### src/rtl/display_scan_ctrl.sv
// Scan sequencer for a 4-digit multiplexed 7-segment display.
// Walks digits 3,2,1,0 with a blanking gap before each digit lights, and
// double-buffers the displayed value so that updates land only at a frame boundary.
module display_scan_ctrl #(
   parameter int unsigned DIV_COUNT    = 50000,
   parameter int unsigned BLANK_CYCLES = 16
) (
   input  logic       clk,
   input  logic       reset,
   input  logic       enable,
   input  logic       load,
   output logic       ready,
   input  logic [3:0] num2_in,
   input  logic [3:0] num1_in,
   input  logic [3:0] num0_in,
   input  logic       neg_in,
   output logic [1:0] digit,
   output logic [3:0] num2,
   output logic [3:0] num1,
   output logic [3:0] num0,
   output logic       neg,
   output logic [3:0] digit_en,
   output logic       frame_tick
);

   localparam int unsigned MaxCnt = (DIV_COUNT > BLANK_CYCLES) ? DIV_COUNT : BLANK_CYCLES;
   localparam int unsigned CntW   = (MaxCnt > 1) ? $clog2(MaxCnt) : 1;

   localparam logic [CntW-1:0] BlankLast = CntW'(BLANK_CYCLES - 1);
   localparam logic [CntW-1:0] OnLast    = CntW'(DIV_COUNT - 1);

   typedef enum logic [0:0] {StBlank, StOn} state_e;

   state_e          state_q, state_d;
   logic [CntW-1:0] cnt_q, cnt_d;
   logic [1:0]      digit_q, digit_d;
   logic [3:0]      digit_en_q, digit_en_d;
   logic            frame_tick_q, frame_tick_d;
   logic            commit_q, commit_d;
   logic            pend_full_q, pend_full_d;
   logic [3:0]      pend2_q, pend2_d, pend1_q, pend1_d, pend0_q, pend0_d;
   logic            pend_neg_q, pend_neg_d;
   logic [3:0]      num2_q, num2_d, num1_q, num1_d, num0_q, num0_d;
   logic            neg_q, neg_d;
   logic            wrap;

   // Next-state for the slot FSM, handshake buffer and committed value
   always_comb begin
      state_d      = state_q;
      cnt_d        = cnt_q + CntW'(1);
      digit_d      = digit_q;
      pend_full_d  = pend_full_q;
      pend2_d      = pend2_q;
      pend1_d      = pend1_q;
      pend0_d      = pend0_q;
      pend_neg_d   = pend_neg_q;
      num2_d       = num2_q;
      num1_d       = num1_q;
      num0_d       = num0_q;
      neg_d        = neg_q;

      unique case (state_q)
         StBlank: begin
            if (cnt_q == BlankLast) begin
               state_d = StOn;
               cnt_d   = '0;
            end
         end
         StOn: begin
            if (cnt_q == OnLast) begin
               state_d = StBlank;
               cnt_d   = '0;
               digit_d = digit_q - 2'd1;  // 0 wraps to 3
            end
         end
         default: begin
            state_d = StBlank;
            cnt_d   = '0;
         end
      endcase

      wrap         = (state_q == StOn) && (cnt_q == OnLast) && (digit_q == 2'd0);
      frame_tick_d = wrap;
      commit_d     = wrap && pend_full_q;

      if (commit_d) begin
         num2_d = pend2_q;
         num1_d = pend1_q;
         num0_d = pend0_q;
         neg_d  = pend_neg_q;
      end

      // Buffer frees one cycle after the commit edge; pending is still full
      // during that cycle, so a new load cannot collide with the clear.
      if (commit_q) begin
         pend_full_d = 1'b0;
      end

      if (load && !pend_full_q) begin
         pend_full_d = 1'b1;
         pend2_d     = num2_in;
         pend1_d     = num1_in;
         pend0_d     = num0_in;
         pend_neg_d  = neg_in;
      end

      // Anodes derived from next state so the output is a clean flop
      if (state_d == StOn && enable) begin
         digit_en_d = ~(4'b0001 << digit_d);
      end else begin
         digit_en_d = 4'b1111;
      end
   end

   // State and output registers with synchronous reset
   always_ff @(posedge clk) begin
      if (reset) begin
         state_q      <= StBlank;
         cnt_q        <= '0;
         digit_q      <= 2'd3;
         digit_en_q   <= 4'b1111;
         frame_tick_q <= 1'b0;
         commit_q     <= 1'b0;
         pend_full_q  <= 1'b0;
         pend2_q      <= '0;
         pend1_q      <= '0;
         pend0_q      <= '0;
         pend_neg_q   <= 1'b0;
         num2_q       <= '0;
         num1_q       <= '0;
         num0_q       <= '0;
         neg_q        <= 1'b0;
      end else begin
         state_q      <= state_d;
         cnt_q        <= cnt_d;
         digit_q      <= digit_d;
         digit_en_q   <= digit_en_d;
         frame_tick_q <= frame_tick_d;
         commit_q     <= commit_d;
         pend_full_q  <= pend_full_d;
         pend2_q      <= pend2_d;
         pend1_q      <= pend1_d;
         pend0_q      <= pend0_d;
         pend_neg_q   <= pend_neg_d;
         num2_q       <= num2_d;
         num1_q       <= num1_d;
         num0_q       <= num0_d;
         neg_q        <= neg_d;
      end
   end

   assign ready      = !pend_full_q;
   assign digit      = digit_q;
   assign digit_en   = digit_en_q;
   assign frame_tick = frame_tick_q;
   assign num2       = num2_q;
   assign num1       = num1_q;
   assign num0       = num0_q;
   assign neg        = neg_q;

endmodule

### config.mk
export PLATFORM = ihp-sg13g2
export DESIGN_NAME = display_scan_ctrl
export DESIGN_NICKNAME = d
export VERILOG_FILES = /design/src/rtl/display_scan_ctrl.sv
export SDC_FILE = /design/constraint.sdc
export NUM_CORES = 1
export LEC_CHECK = 0
export ABC_AREA = 1
export BUFFER_PORTS_ARGS = -buffer_cell sg13g2_buf_2
export CAP_MARGIN = 15
export CORE_MARGIN = 20
export CORE_UTILIZATION = 29
export DETAILED_ROUTE_END_ITERATION = 10
export HOLD_SLACK_MARGIN = 0.06
export MAX_ROUTING_LAYER = Metal4
export SLEW_MARGIN = 20
export SYNTH_ARGS = -nofsm -noshare
export SYNTH_HDL_FRONTEND = slang
export SYNTH_SLANG_ARGS = --single-unit
### constraint.sdc
create_clock -name clk -period 3.9 [get_ports clk]
set_input_delay 0.39 -clock clk [delete_from_list [all_inputs] [get_ports clk]]
set_output_delay 0.39 -clock clk [all_outputs]
set_load 0.1 [all_outputs]
==> results of run 1 <==
==> metal layers <==
| metal | vias to the layer above | global-route usage [%] |
|---|---|---|
| Metal1 | 963 | - |
| Metal2 | 679 | 8.262 |
| Metal3 | 8 | 6.592 |
| Metal4 | 0 | 0 |
| Metal5 | - | - |
==> flip-flops by register name (all words and copies together), names as in the netlist, 2 cells and up <==
register,cells
pend0_q,4
pend2_q,4
cnt_q,16
digit,2
pend1_q,4
num2,4
digit_en,4
num1,4
num0,4
==> power groups by stage <==
stage	sequential (uW)	clock (uW)	combinational [uW]
5_1_grt	727	223	45.0
2_1_floorplan	737	0	26.1
6_report	728	198	39.0
4_1_cts	728	207	38.6
3_5_place_dp	738	0	38.5
3_3_place_gp	737	0	37.6
==> worst max-delay path: stages (launching register included) <==
cell and delay, ps:
dfrbpq_1 210, nand2_2 80, nor3_2 150, nand4_1 190
nor2_2 120, nand3_1 160, nor2_2 170, buf_1 210
buf_1 210, o21ai_1 100, a21oi_2 60
==> worst max-delay path by stage <==
stage | endpoint | slack [ps] | start
3_5_place_dp | num1[3]$_SDFFE_PP0P_ | 2130 | cnt_q[0]$_SDFF_PP0_
6_report | num1[3]$_SDFFE_PP0P_ | 2120 | cnt_q[0]$_SDFF_PP0_
2_1_floorplan | neg$_SDFFE_PP0P_ | 2570 | cnt_q[6]$_SDFF_PP0_
5_1_grt | num1[2]$_SDFFE_PP0P_ | 1940 | cnt_q[0]$_SDFF_PP0_
3_3_place_gp | num1[3]$_SDFFE_PP0P_ | 2220 | cnt_q[0]$_SDFF_PP0_
4_1_cts | num1[3]$_SDFFE_PP0P_ | 2110 | cnt_q[0]$_SDFF_PP0_
==> metrics by stage <==
step	utilization [%]	setup slack (ps)	power, uW	hold slack, ps	area [um2]
detailed placement	35.81	2134	776.2	269.5	4834
global placement	35.81	2225	774.8	268.5	4834
finish	36.94	2118	965.3	281.7	4986
floorplan	-	2566	763.0	257.9	4516
CTS	36.94	2108	973.2	284.0	4986
global route	36.94	1935	995.4	294.7	4986
==> logic make-up after synthesis <==
group | count (synthesis) | share of synthesized area, %
and+or+nand+nor | 79 | 17.16
AOI/OAI and AO/OA | 54 | 12.74
DFF | 52 | 61.44
buffers and inverters | 46 | 7.790
xor gates and xnor gates | 2 | 0.7002
other | 1 | 0.1751
==> cells in the final DEF (no fill, tap or decap) <==
cell / Yosys / routed
nand2_1: 12 / 12
nor4_2: 1 / 1
inv_2: 2 / 2
xnor2_1: 2 / 2
nor3_2: 4 / 4
dfrbpq_1: 52 / 52
nand2b_1: 2 / 2
inv_1: 36 / 40
nand4_1: 4 / 4
nor3_1: 14 / 14
nor2b_1: 3 / 3
nor2_1: 25 / 25
nor2_2: 2 / 2
nor4_1: 2 / 2
o21ai_1: 26 / 26
buf_1: 3 / 13
buf_4: 3 / 9
a21oi_2: 7 / 7
a21oi_1: 21 / 21
buf_2: 0 / 37
nand2_2: 3 / 3
nand3_1: 7 / 7
tiehi: 1 / 52
==> synthesized netlist by cell type (all sizes together) <==
master and n:
inv 38, tiehi 1, a21oi 28, nand4 4, o21ai 26, nand2 15
nand2b 2, buf 8, xnor2 2, nor2 27, nor3 18, nor2b 3
nor4 3, nand3 7, dfrbpq 52
==> layout make-up <==
cell class | count | area share (%)
Inverter | 38 | 4.221
Sequential cell | 52 | 51.09
Clock inverter | 4 | 0.4367
Timing Repair Buffer | 50 | 8.624
Tie cell | 52 | 7.569
Clock buffer | 9 | 2.620
Multi-Input combinational cell | 135 | 25.44
==> results.py, run 1 <==
metrics = {
    "synthesis": {
        "syn_area_per_cell_um2": 17.72,
        "yosysTopAreaCell": "dfrbpq_1",
        "netlist_area_um2": 4146,
        "synth_cell_type_count": 23,
        "yosysTopAreaCellShare_pct": 61.44,
        "synthTopCellsByArea": "dfrbpq_1 61%, o21ai_1 5.7%, inv_1 4.7%, a21oi_1 4.6%, nor2_1 4.4%",
        "synth-seq-cells": 52,
        "yosysWarnings": 1,
        "netlist_instances": 234,
        "synth-seq-area-share_pct": 61.44,
    },
    "routing": {
        "wl_metal3_mm": 3.109,
        "drc": 0,
        "wl_metal2_mm": 3.350,
        "top_layer_used": "Metal4",
        "vias_per_cell": 4.853,
        "wl_metal4_um": 28,
        "wirelength_mm": 6.488,
        "drtPass1Iterations": 4,
        "first_iter_violations": 33,
        "vias": 1650,
        "wl_per_cell_um": 19.08,
        "postRouteAntennaNets": 0,
    },
    "placement": {
        "port_buffers": 37,
        "dp.cells": 327,
        "finalWeightedCongestion": 0.6406,
        "place_hpwl_mm": 5.356,
    },
    "timing": {
        "slew_headroom_pct": 91.16,
        "tightestPinTransition_ps": 221.7,
        "setup-violations-final": 0,
        "finalCriticalPeriod_ps": 1782,
        "finClkSkew_ps": 6.027,
        "hold_viol": 0,
        "fmax_mhz": 561.1,
        "setup-tns-final_ps": 0,
        "drv_fanout": 0,
        "rsz0062_at_grt": "no",
        "drv_slew": 0,
        "period_share_pct": 45.70,
    },
    "global_route": {
        "grt_pass1_wl_mm": 10.59,
        "grt_start_max_net_pins": 9,
        "grt_overflow_total": 0,
        "grt_pass1_vias": 1812,
        "antenna_found_initial": 0,
        "grt_usage_pct": 5.105,
    },
    "clock_network": {
        "clk_latency_ps": 230,
        "cts_resized": 0,
        "hold_buffers": 0,
        "htreeDepth": 3,
        "root_buffer": "buf_4",
        "numCtsBuffers": 9,
        "clock-sinks": 52,
        "clk_pin_slew_worst_paths_ps": 50,
        "cts_tree": "built",
        "cts_max_path_buffers": 2,
        "postCtsSetupBuffers": 0,
    },
    "finish": {
        "layout.nets": 355,
        "final_cells": 340,
        "layout-drive-gt1-share_pct": 19.12,
        "n_antenna_cell": 0,
        "nFillCells": 870,
        "multi_input_area_um2": 1268,
        "area_growth_pct": 20.26,
        "regArea_um2": 2547,
    },
    "hold_path": {
        "min_path_type": "reg -> reg",
        "min_from": "cnt_q[0]$_SDFF_PP0_",
        "hold_depth": 1,
        "hold-path-endpoint": "cnt_q[0]$_SDFF_PP0_",
    },
    "floorplanning": {
        "io_pins": 38,
        "std_cell_rows": 30,
        "well_tap_count": 0,
        "core_area_um2": 13500,
        "dieWidth_um": 159.6,
        "die_h_um": 159.6,
        "start_util_pct": 30.71,
        "die-area_um2": 25460,
    },
    "power": {
        "p_seq_share_pct": 75.4,
        "power_switching_share_pct": 14.53,
        "ir_drop_v": 0.002161,
        "p_int_uw": 824.5,
        "p_sw_uw": 140.2,
        "p_leak_uw": 0.5470,
        "p_comb_share_pct": 4.0,
        "clockPowerShare_pct": 20.6,
        "powerDensity_nw_per_um2": 193.6,
    },
    "worst_setup_path": {
        "critPathMaxFanout": 8,
        "r2r_start": "cnt_q[0]$_SDFF_PP0_",
        "worstSetupPathType": "reg -> reg",
        "cp-end-kind": "register",
        "critPathArrivalTime_ps": 1890,
        "worstSetupStartpointType": "register",
        "reg2reg_depth": 10,
        "required_ps": 4010,
        "r2r_slack_ps": 2120,
        "regToRegEndpoint": "num1[3]$_SDFFE_PP0P_",
    },
    "run_status": {
        "status": "complete, no violations",
    },
    "flow_run": {
        "max-cap-violations": 0,
    },
}
Power figures use the tool's default switching activity.
==> run 2: changes to the inputs <==
ABC_AREA = 0   (was 1)
clock period = 1.64 ns   (was 3.9 ns; I/O delays follow)
==> run 2 against run 1 <==
Synthesized cell count up 12%. Combinational power up 110%. Critical path depth down 5. Largest cell class unchanged. Largest power group unchanged. Highest routed layer unchanged.
==> results.py, run 2 <==
metrics = {
    "run_status": {
        "status": "complete, no violations",
    },
    "timing": {
        "layout_setup_ws_ps": 296.1,
        "drv_slew": 0,
        "hold_viol": 0,
        "tightestPinTransition_ps": 312.8,
        "period_share_pct": 81.95,
        "drv_fanout": 0,
        "setup-violations-final": 0,
        "slew_headroom_pct": 87.53,
        "setup-tns-final_ps": 0,
        "fmax_mhz": 744.1,
        "rsz0062_at_grt": "no",
        "finalCriticalPeriod_ps": 1344,
        "finClkSkew_ps": 5.250,
    },
    "floorplanning": {
        "die_h_um": 165.2,
        "start_util_pct": 30.12,
        "well_tap_count": 0,
        "die-area_um2": 27300,
        "dieWidth_um": 165.2,
        "core_area_um2": 15100,
        "io_pins": 38,
        "std_cell_rows": 32,
    },
    "hold_path": {
        "min_path_type": "in -> reg",
        "min_from": "num1_in[3]",
        "hold_depth": 3,
        "hold-path-endpoint": "pend1_q[3]$_SDFFE_PP0P_",
    },
    "clock_network": {
        "clk_latency_ps": 230,
        "clk_pin_slew_worst_paths_ps": 50,
        "clock-sinks": 52,
        "htreeDepth": 3,
        "hold_buffers": 0,
        "cts_max_path_buffers": 2,
        "cts_tree": "built",
        "cts_resized": 0,
        "numCtsBuffers": 9,
        "postCtsSetupBuffers": 0,
        "root_buffer": "buf_4",
    },
    "worst_setup_path": {
        "worstPathCellList": "nand4_1 -> nor3_2 -> buf_1 -> nand4_1 -> a21oi_1",
        "worstSetupPathType": "reg -> reg",
        "critPathArrivalTime_ps": 1450,
        "worstSetupStartpointType": "register",
        "reg2reg_depth": 5,
        "r2r_start": "cnt_q[0]$_SDFF_PP0_",
        "critPathMaxFanout": 8,
        "cpMostUsedCell": "nand4_1",
        "critical-path-max-stage-delay_ps": 270,
        "regToRegEndpoint": "num0[3]$_SDFFE_PP0P_",
        "cp-end-kind": "register",
        "required_ps": 1750,
        "r2r_slack_ps": 300,
        "cp_slowest_cell": "dfrbpq_1",
    },
    "flow_run": {
        "max-cap-violations": 0,
    },
    "global_route": {
        "grt_pass1_wl_mm": 13.00,
        "grt_overflow_total": 0,
        "grt_start_max_net_pins": 9,
        "antenna_found_initial": 0,
        "grt_pass1_vias": 2125,
        "grt_usage_pct": 5.888,
    },
    "finish": {
        "largest_register": "cnt_q",
        "layout_common_cells": "52 x dfrbpq_1, 52 x tiehi, 39 x buf_2, 35 x nand2_1, 30 x a21oi_1",
        "area_growth_pct": 18.36,
        "largest_reg_flops": 16,
        "nFillCells": 1003,
        "layout.nets": 381,
        "final_util_pct": 35.65,
        "layout-drive-gt1-share_pct": 13.93,
        "final_cells": 366,
        "n_antenna_cell": 0,
    },
    "routing": {
        "wl_per_cell_um": 22.35,
        "vias": 2035,
        "drc": 0,
        "first_iter_violations": 83,
        "postRouteAntennaNets": 0,
        "wl_metal4_um": 185,
        "wl_metal3_mm": 3.591,
        "drtPass1Iterations": 4,
        "wirelength_mm": 8.181,
        "vias_per_cell": 5.560,
        "wl_metal2_mm": 4.404,
    },
    "placement": {
        "place_ws_ps": 318.6,
        "finalWeightedCongestion": 0.6495,
        "port_buffers": 37,
        "place_hpwl_mm": 6.646,
        "dp.cells": 353,
    },
    "power": {
        "power_uw": 2295,
        "ir_drop_v": 0.003465,
        "powerDensity_nw_per_um2": 426.5,
        "p_leak_uw": 0.6169,
    },
    "synthesis": {
        "ys.flop_type": "dfrbpq_1",
        "syn_area_per_cell_um2": 17.29,
        "synth-seq-cells": 52,
        "synth.top_cells.by_count": "52 x dfrbpq_1, 35 x nand2_1, 30 x a21oi_1, 24 x nor2_1, 22 x nand4_1",
        "yosysTopAreaCell": "dfrbpq_1",
        "synth_cell_type_count": 29,
        "yosysTopAreaCellShare_pct": 56.03,
        "yosysWarnings": 1,
        "synthTopCellsByArea": "dfrbpq_1 56%, a21oi_1 6.0%, nand2_1 5.6%, nand4_1 5.3%, nor2_1 3.8%",
        "synth_most_common_cell": "dfrbpq_1",
        "synth-seq-area-share_pct": 56.03,
        "netlist_area_um2": 4547,
        "netlist_instances": 263,
    },
}
## run 2: cell count changes in the layout (fill, tap and decap cells not counted), moves of 8 or more
| cell | previous run | this run |
|---|---|---|
| a21oi_1 | 21 | 30 |
| o21ai_1 | 26 | 15 |
| inv_1 | 40 | 12 |
| nand4_1 | 4 | 22 |
| and2_1 | 0 | 8 |
| nand2_1 | 12 | 35 |
## run 2: critical path: cells and delay by family, from the launching register on
family / cells / cell delay (ps)
AND/OR/NAND/NOR: 3 / 620
buffers and inverters: 1 / 220
flip-flops: 1 / 270
AO/OA/AOI/OAI: 1 / 100
## run 2: per-stage QoR
| step | cell area [um2] | hold slack [ps] |
|---|---|---|
| after floorplan | 4917 | 269.8 |
| after global placement | 5229 | 291.3 |
| after detailed placement | 5229 | 293.0 |
| after CTS | 5382 | 76.99 |
| after global routing | 5382 | 74.19 |
| final | 5382 | 96.39 |
## run 2: metal layers
metal	track usage, %	part of all wire, %
Metal2	10.40	54
Metal3	6.949	44
Metal4	0	2.3
Metal5	-	0
## run 2: how the worst max path moves through the flow
stage / endpoint / from / cells past startpoint
2_1_floorplan: num0[0]$_SDFFE_PP0P_ / digit[0]$_SDFF_PP1_ / 5
3_3_place_gp: digit[1]$_SDFF_PP1_ / cnt_q[10]$_SDFF_PP0_ / 4
3_5_place_dp: num0[3]$_SDFFE_PP0P_ / cnt_q[1]$_SDFF_PP0_ / 5
4_1_cts: num0[3]$_SDFFE_PP0P_ / cnt_q[0]$_SDFF_PP0_ / 5
5_1_grt: digit[1]$_SDFF_PP1_ / cnt_q[10]$_SDFF_PP0_ / 4
6_report: num0[3]$_SDFFE_PP0P_ / cnt_q[0]$_SDFF_PP0_ / 5
## run 2: cells by family after synthesis
logic type / count (synthesis) / share of synthesized area [%]
AND/OR/NAND/NOR: 125 / 25.18
flip-flops: 52 / 56.03
AO/OA/AOI/OAI: 49 / 9.974
buffers and inverters: 22 / 4.110
XOR/XNOR: 13 / 4.150
multiplexers: 1 / 0.3991
other: 1 / 0.1596
## run 2: final cells by class
cell class	count	area, um2	area share (%)
clock inverters	4	21.77	0.4046
flip-flops and latches	52	2547	47.34
tie cells	52	377.4	7.013
repair buffers	53	455.4	8.463
clock buffers	9	130.6	2.428
inverters	8	43.55	0.8092
multi-input cells	188	1805	33.55
## run 2: power by group
| part | internal, uW | switching (uW) |
|---|---|---|
| Clock | 210 | 270 |
| Combinational | 26.5 | 54.8 |
| Sequential | 1720 | 14.8 |
==> run 3: changes to the inputs <==
clock period = 1.2 ns   (was 1.64 ns; I/O delays follow)
==> run 3 against run 2 <==
Largest cell class unchanged. Global-route usage up 0.37 points. Total power up 39%. Clock skew up 5.0 ps. Die area unchanged. Critical endpoint is now digit[1]$_SDFF_PP1_. Sequential share of layout area down 4.1 points. Cell count up 11%. Setup slack worse by 220 ps. Count of clock-buffer cells in the layout unchanged. Sequential power up 37%. Critical path depth down 1. Non-clock buffer count up 40. Flip-flop and latch count unchanged.
==> results.py, run 3 (synthesis results as in run 2) <==
metrics = {
    "run_status": {
        "status": "complete, no violations",
    },
    "placement": {
        "place_ws_ps": 30.56,
        "finalWeightedCongestion": 0.6477,
        "port_buffers": 37,
        "place_hpwl_mm": 6.811,
    },
    "power": {
        "ir_drop_v": 0.003903,
        "powerDensity_nw_per_um2": 538.9,
        "p_leak_uw": 0.5987,
        "power_uw": 3182,
    },
    "finish": {
        "layout_commonest_cell": "tiehi",
        "final_util_pct": 39.11,
        "layout_common_cells": "52 x tiehi, 48 x dfrbpq_1, 41 x buf_2, 35 x nand2_1, 33 x buf_1",
        "multi_input_area_um2": 1820,
        "area_growth_pct": 29.85,
        "largest_register": "cnt_q",
        "regArea_um2": 2555,
        "layout.nets": 421,
        "n_antenna_cell": 0,
        "nFillCells": 952,
        "largest_reg_flops": 16,
        "layout-drive-gt1-share_pct": 16.26,
    },
    "timing": {
        "period_share_pct": 93.67,
        "hold_viol": 0,
        "finClkSkew_ps": 10.25,
        "setup-tns-final_ps": 0,
        "layout_setup_ws_ps": 75.94,
        "drv_slew": 0,
        "slew_headroom_pct": 89.05,
        "finalCriticalPeriod_ps": 1124,
        "fmax_mhz": 889.6,
        "holdWs_ps": 136.1,
        "tightestPinTransition_ps": 274.5,
        "drv_fanout": 0,
        "rsz0062_at_grt": "no",
        "setup-violations-final": 0,
    },
    "global_route": {
        "antenna_found_initial": 0,
        "grt_pass1_wl_mm": 13.73,
        "grt_overflow_total": 0,
        "grt_pass1_vias": 2214,
        "grt_start_max_net_pins": 9,
        "grt_usage_pct": 6.262,
    },
    "clock_network": {
        "clk_pin_slew_worst_paths_ps": 50,
        "numCtsBuffers": 9,
        "clock-sinks": 52,
        "clk_latency_ps": 240,
        "cts_tree": "built",
        "cts_max_path_buffers": 2,
        "root_buffer": "buf_4",
        "htreeDepth": 3,
    },
    "flow_run": {
        "max-cap-violations": 0,
    },
    "routing": {
        "drc": 0,
        "postRouteAntennaNets": 0,
        "wirelength_mm": 8.593,
        "first_iter_violations": 87,
        "wl_per_cell_um": 21.17,
        "vias_per_cell": 5.330,
        "vias": 2164,
        "drtPass1Iterations": 4,
    },
    "floorplanning": {
        "io_pins": 38,
        "dieWidth_um": 165.2,
        "die_h_um": 165.2,
        "die-area_um2": 27300,
        "std_cell_rows": 32,
        "core_area_um2": 15100,
        "well_tap_count": 0,
        "start_util_pct": 30.12,
    },
    "hold_path": {
        "min_from": "reset",
        "hold-path-endpoint": "state_q$_SDFF_PP0_",
        "min_path_type": "in -> reg",
        "hold_depth": 3,
    },
    "worst_setup_path": {
        "worstSetupStartpointType": "register",
        "reg2reg_depth": 4,
        "critical-path-max-stage-delay_ps": 230,
        "critPathMaxFanout": 5,
        "path_buf_inv": 0,
        "r2r_start": "cnt_q[11]$_SDFF_PP0_",
        "required_ps": 1330,
        "cp-end-kind": "register",
        "worstSetupPathType": "reg -> reg",
        "critPathArrivalTime_ps": 1250,
        "cp_slowest_cell": "nand3_1",
        "worstPathCellList": "nor4_2 -> nand3_1 -> nor3_1 -> mux2_1",
        "r2r_slack_ps": 80,
        "regToRegEndpoint": "digit[1]$_SDFF_PP1_",
        "crit_family": "simple AND/OR/NAND/NOR gates",
    },
}
run 3: cell types whose count changed in the layout (fill, tap and decap cells not counted), sizes merged:
cell         change
dlygate4sd3     +13
buf             +27
run 3: area by class of cell:
| cell class | count | share of cell area, % |
|---|---|---|
| flip-flops and latches | 52 | 43.27 |
| multi-input cells | 188 | 30.82 |
| repair buffers | 93 | 16.20 |
| tie cells | 52 | 6.392 |
| clock buffers | 9 | 2.213 |
| inverters | 8 | 0.7376 |
| clock inverters | 4 | 0.3688 |
run 3: power breakdown:
| group | internal (uW) | switching, uW |
|---|---|---|
| clock | 287 | 374 |
| sequential | 2350 | 16.9 |
| combinational | 69.9 | 83.6 |
run 3: tightest hold or removal path: stages:
cell and delay [ps]:
buf_2 80, nor3_1 50, a21o_1 80
run 3: metrics by stage:
| stage | cells | instance area [um2] |
|---|---|---|
| after global routing | 406 | 5904 |
| after floorplan | 314 | 4917 |
| final | 406 | 5904 |
| after global placement | 376 | 5483 |
| after CTS | 401 | 5831 |
| after detailed placement | 376 | 5483 |
run 3: layer usage:
| layer | track usage [%] | wire, um | vias to the layer above | part of all wire (%) |
|---|---|---|---|---|
| Metal1 | - | - | 1194 | - |
| Metal2 | 11.38 | 4788 | 939 | 56 |
| Metal3 | 7.145 | 3709 | 31 | 43 |
| Metal4 | 0 | 95 | 0 | 1.1 |
| Metal5 | - | 0 | - | 0 |
run 3: worst max-delay path by stage:
stage	from	endpoint	slack [ps]	cells past startpoint
2_1_floorplan	digit[0]$_SDFF_PP1_	num0[0]$_SDFFE_PP0P_	9	5
3_3_place_gp	cnt_q[10]$_SDFF_PP0_	num2[2]$_SDFFE_PP0P_	90	5
3_5_place_dp	cnt_q[10]$_SDFF_PP0_	num2[2]$_SDFFE_PP0P_	30	5
4_1_cts	cnt_q[10]$_SDFF_PP0_	num2[2]$_SDFFE_PP0P_	10	5
5_1_grt	cnt_q[11]$_SDFF_PP0_	digit_en[0]$_SDFF_PP1_	0.3	4
6_report	cnt_q[11]$_SDFF_PP0_	digit[1]$_SDFF_PP1_	80	4
run 3: timing repair:
item	in CTS	in global routing
hold buffers	12	1
hold endpoints to repair	12	1
setup endpoints to repair	0	16
resized for setup	0	10
setup buffers	0	4
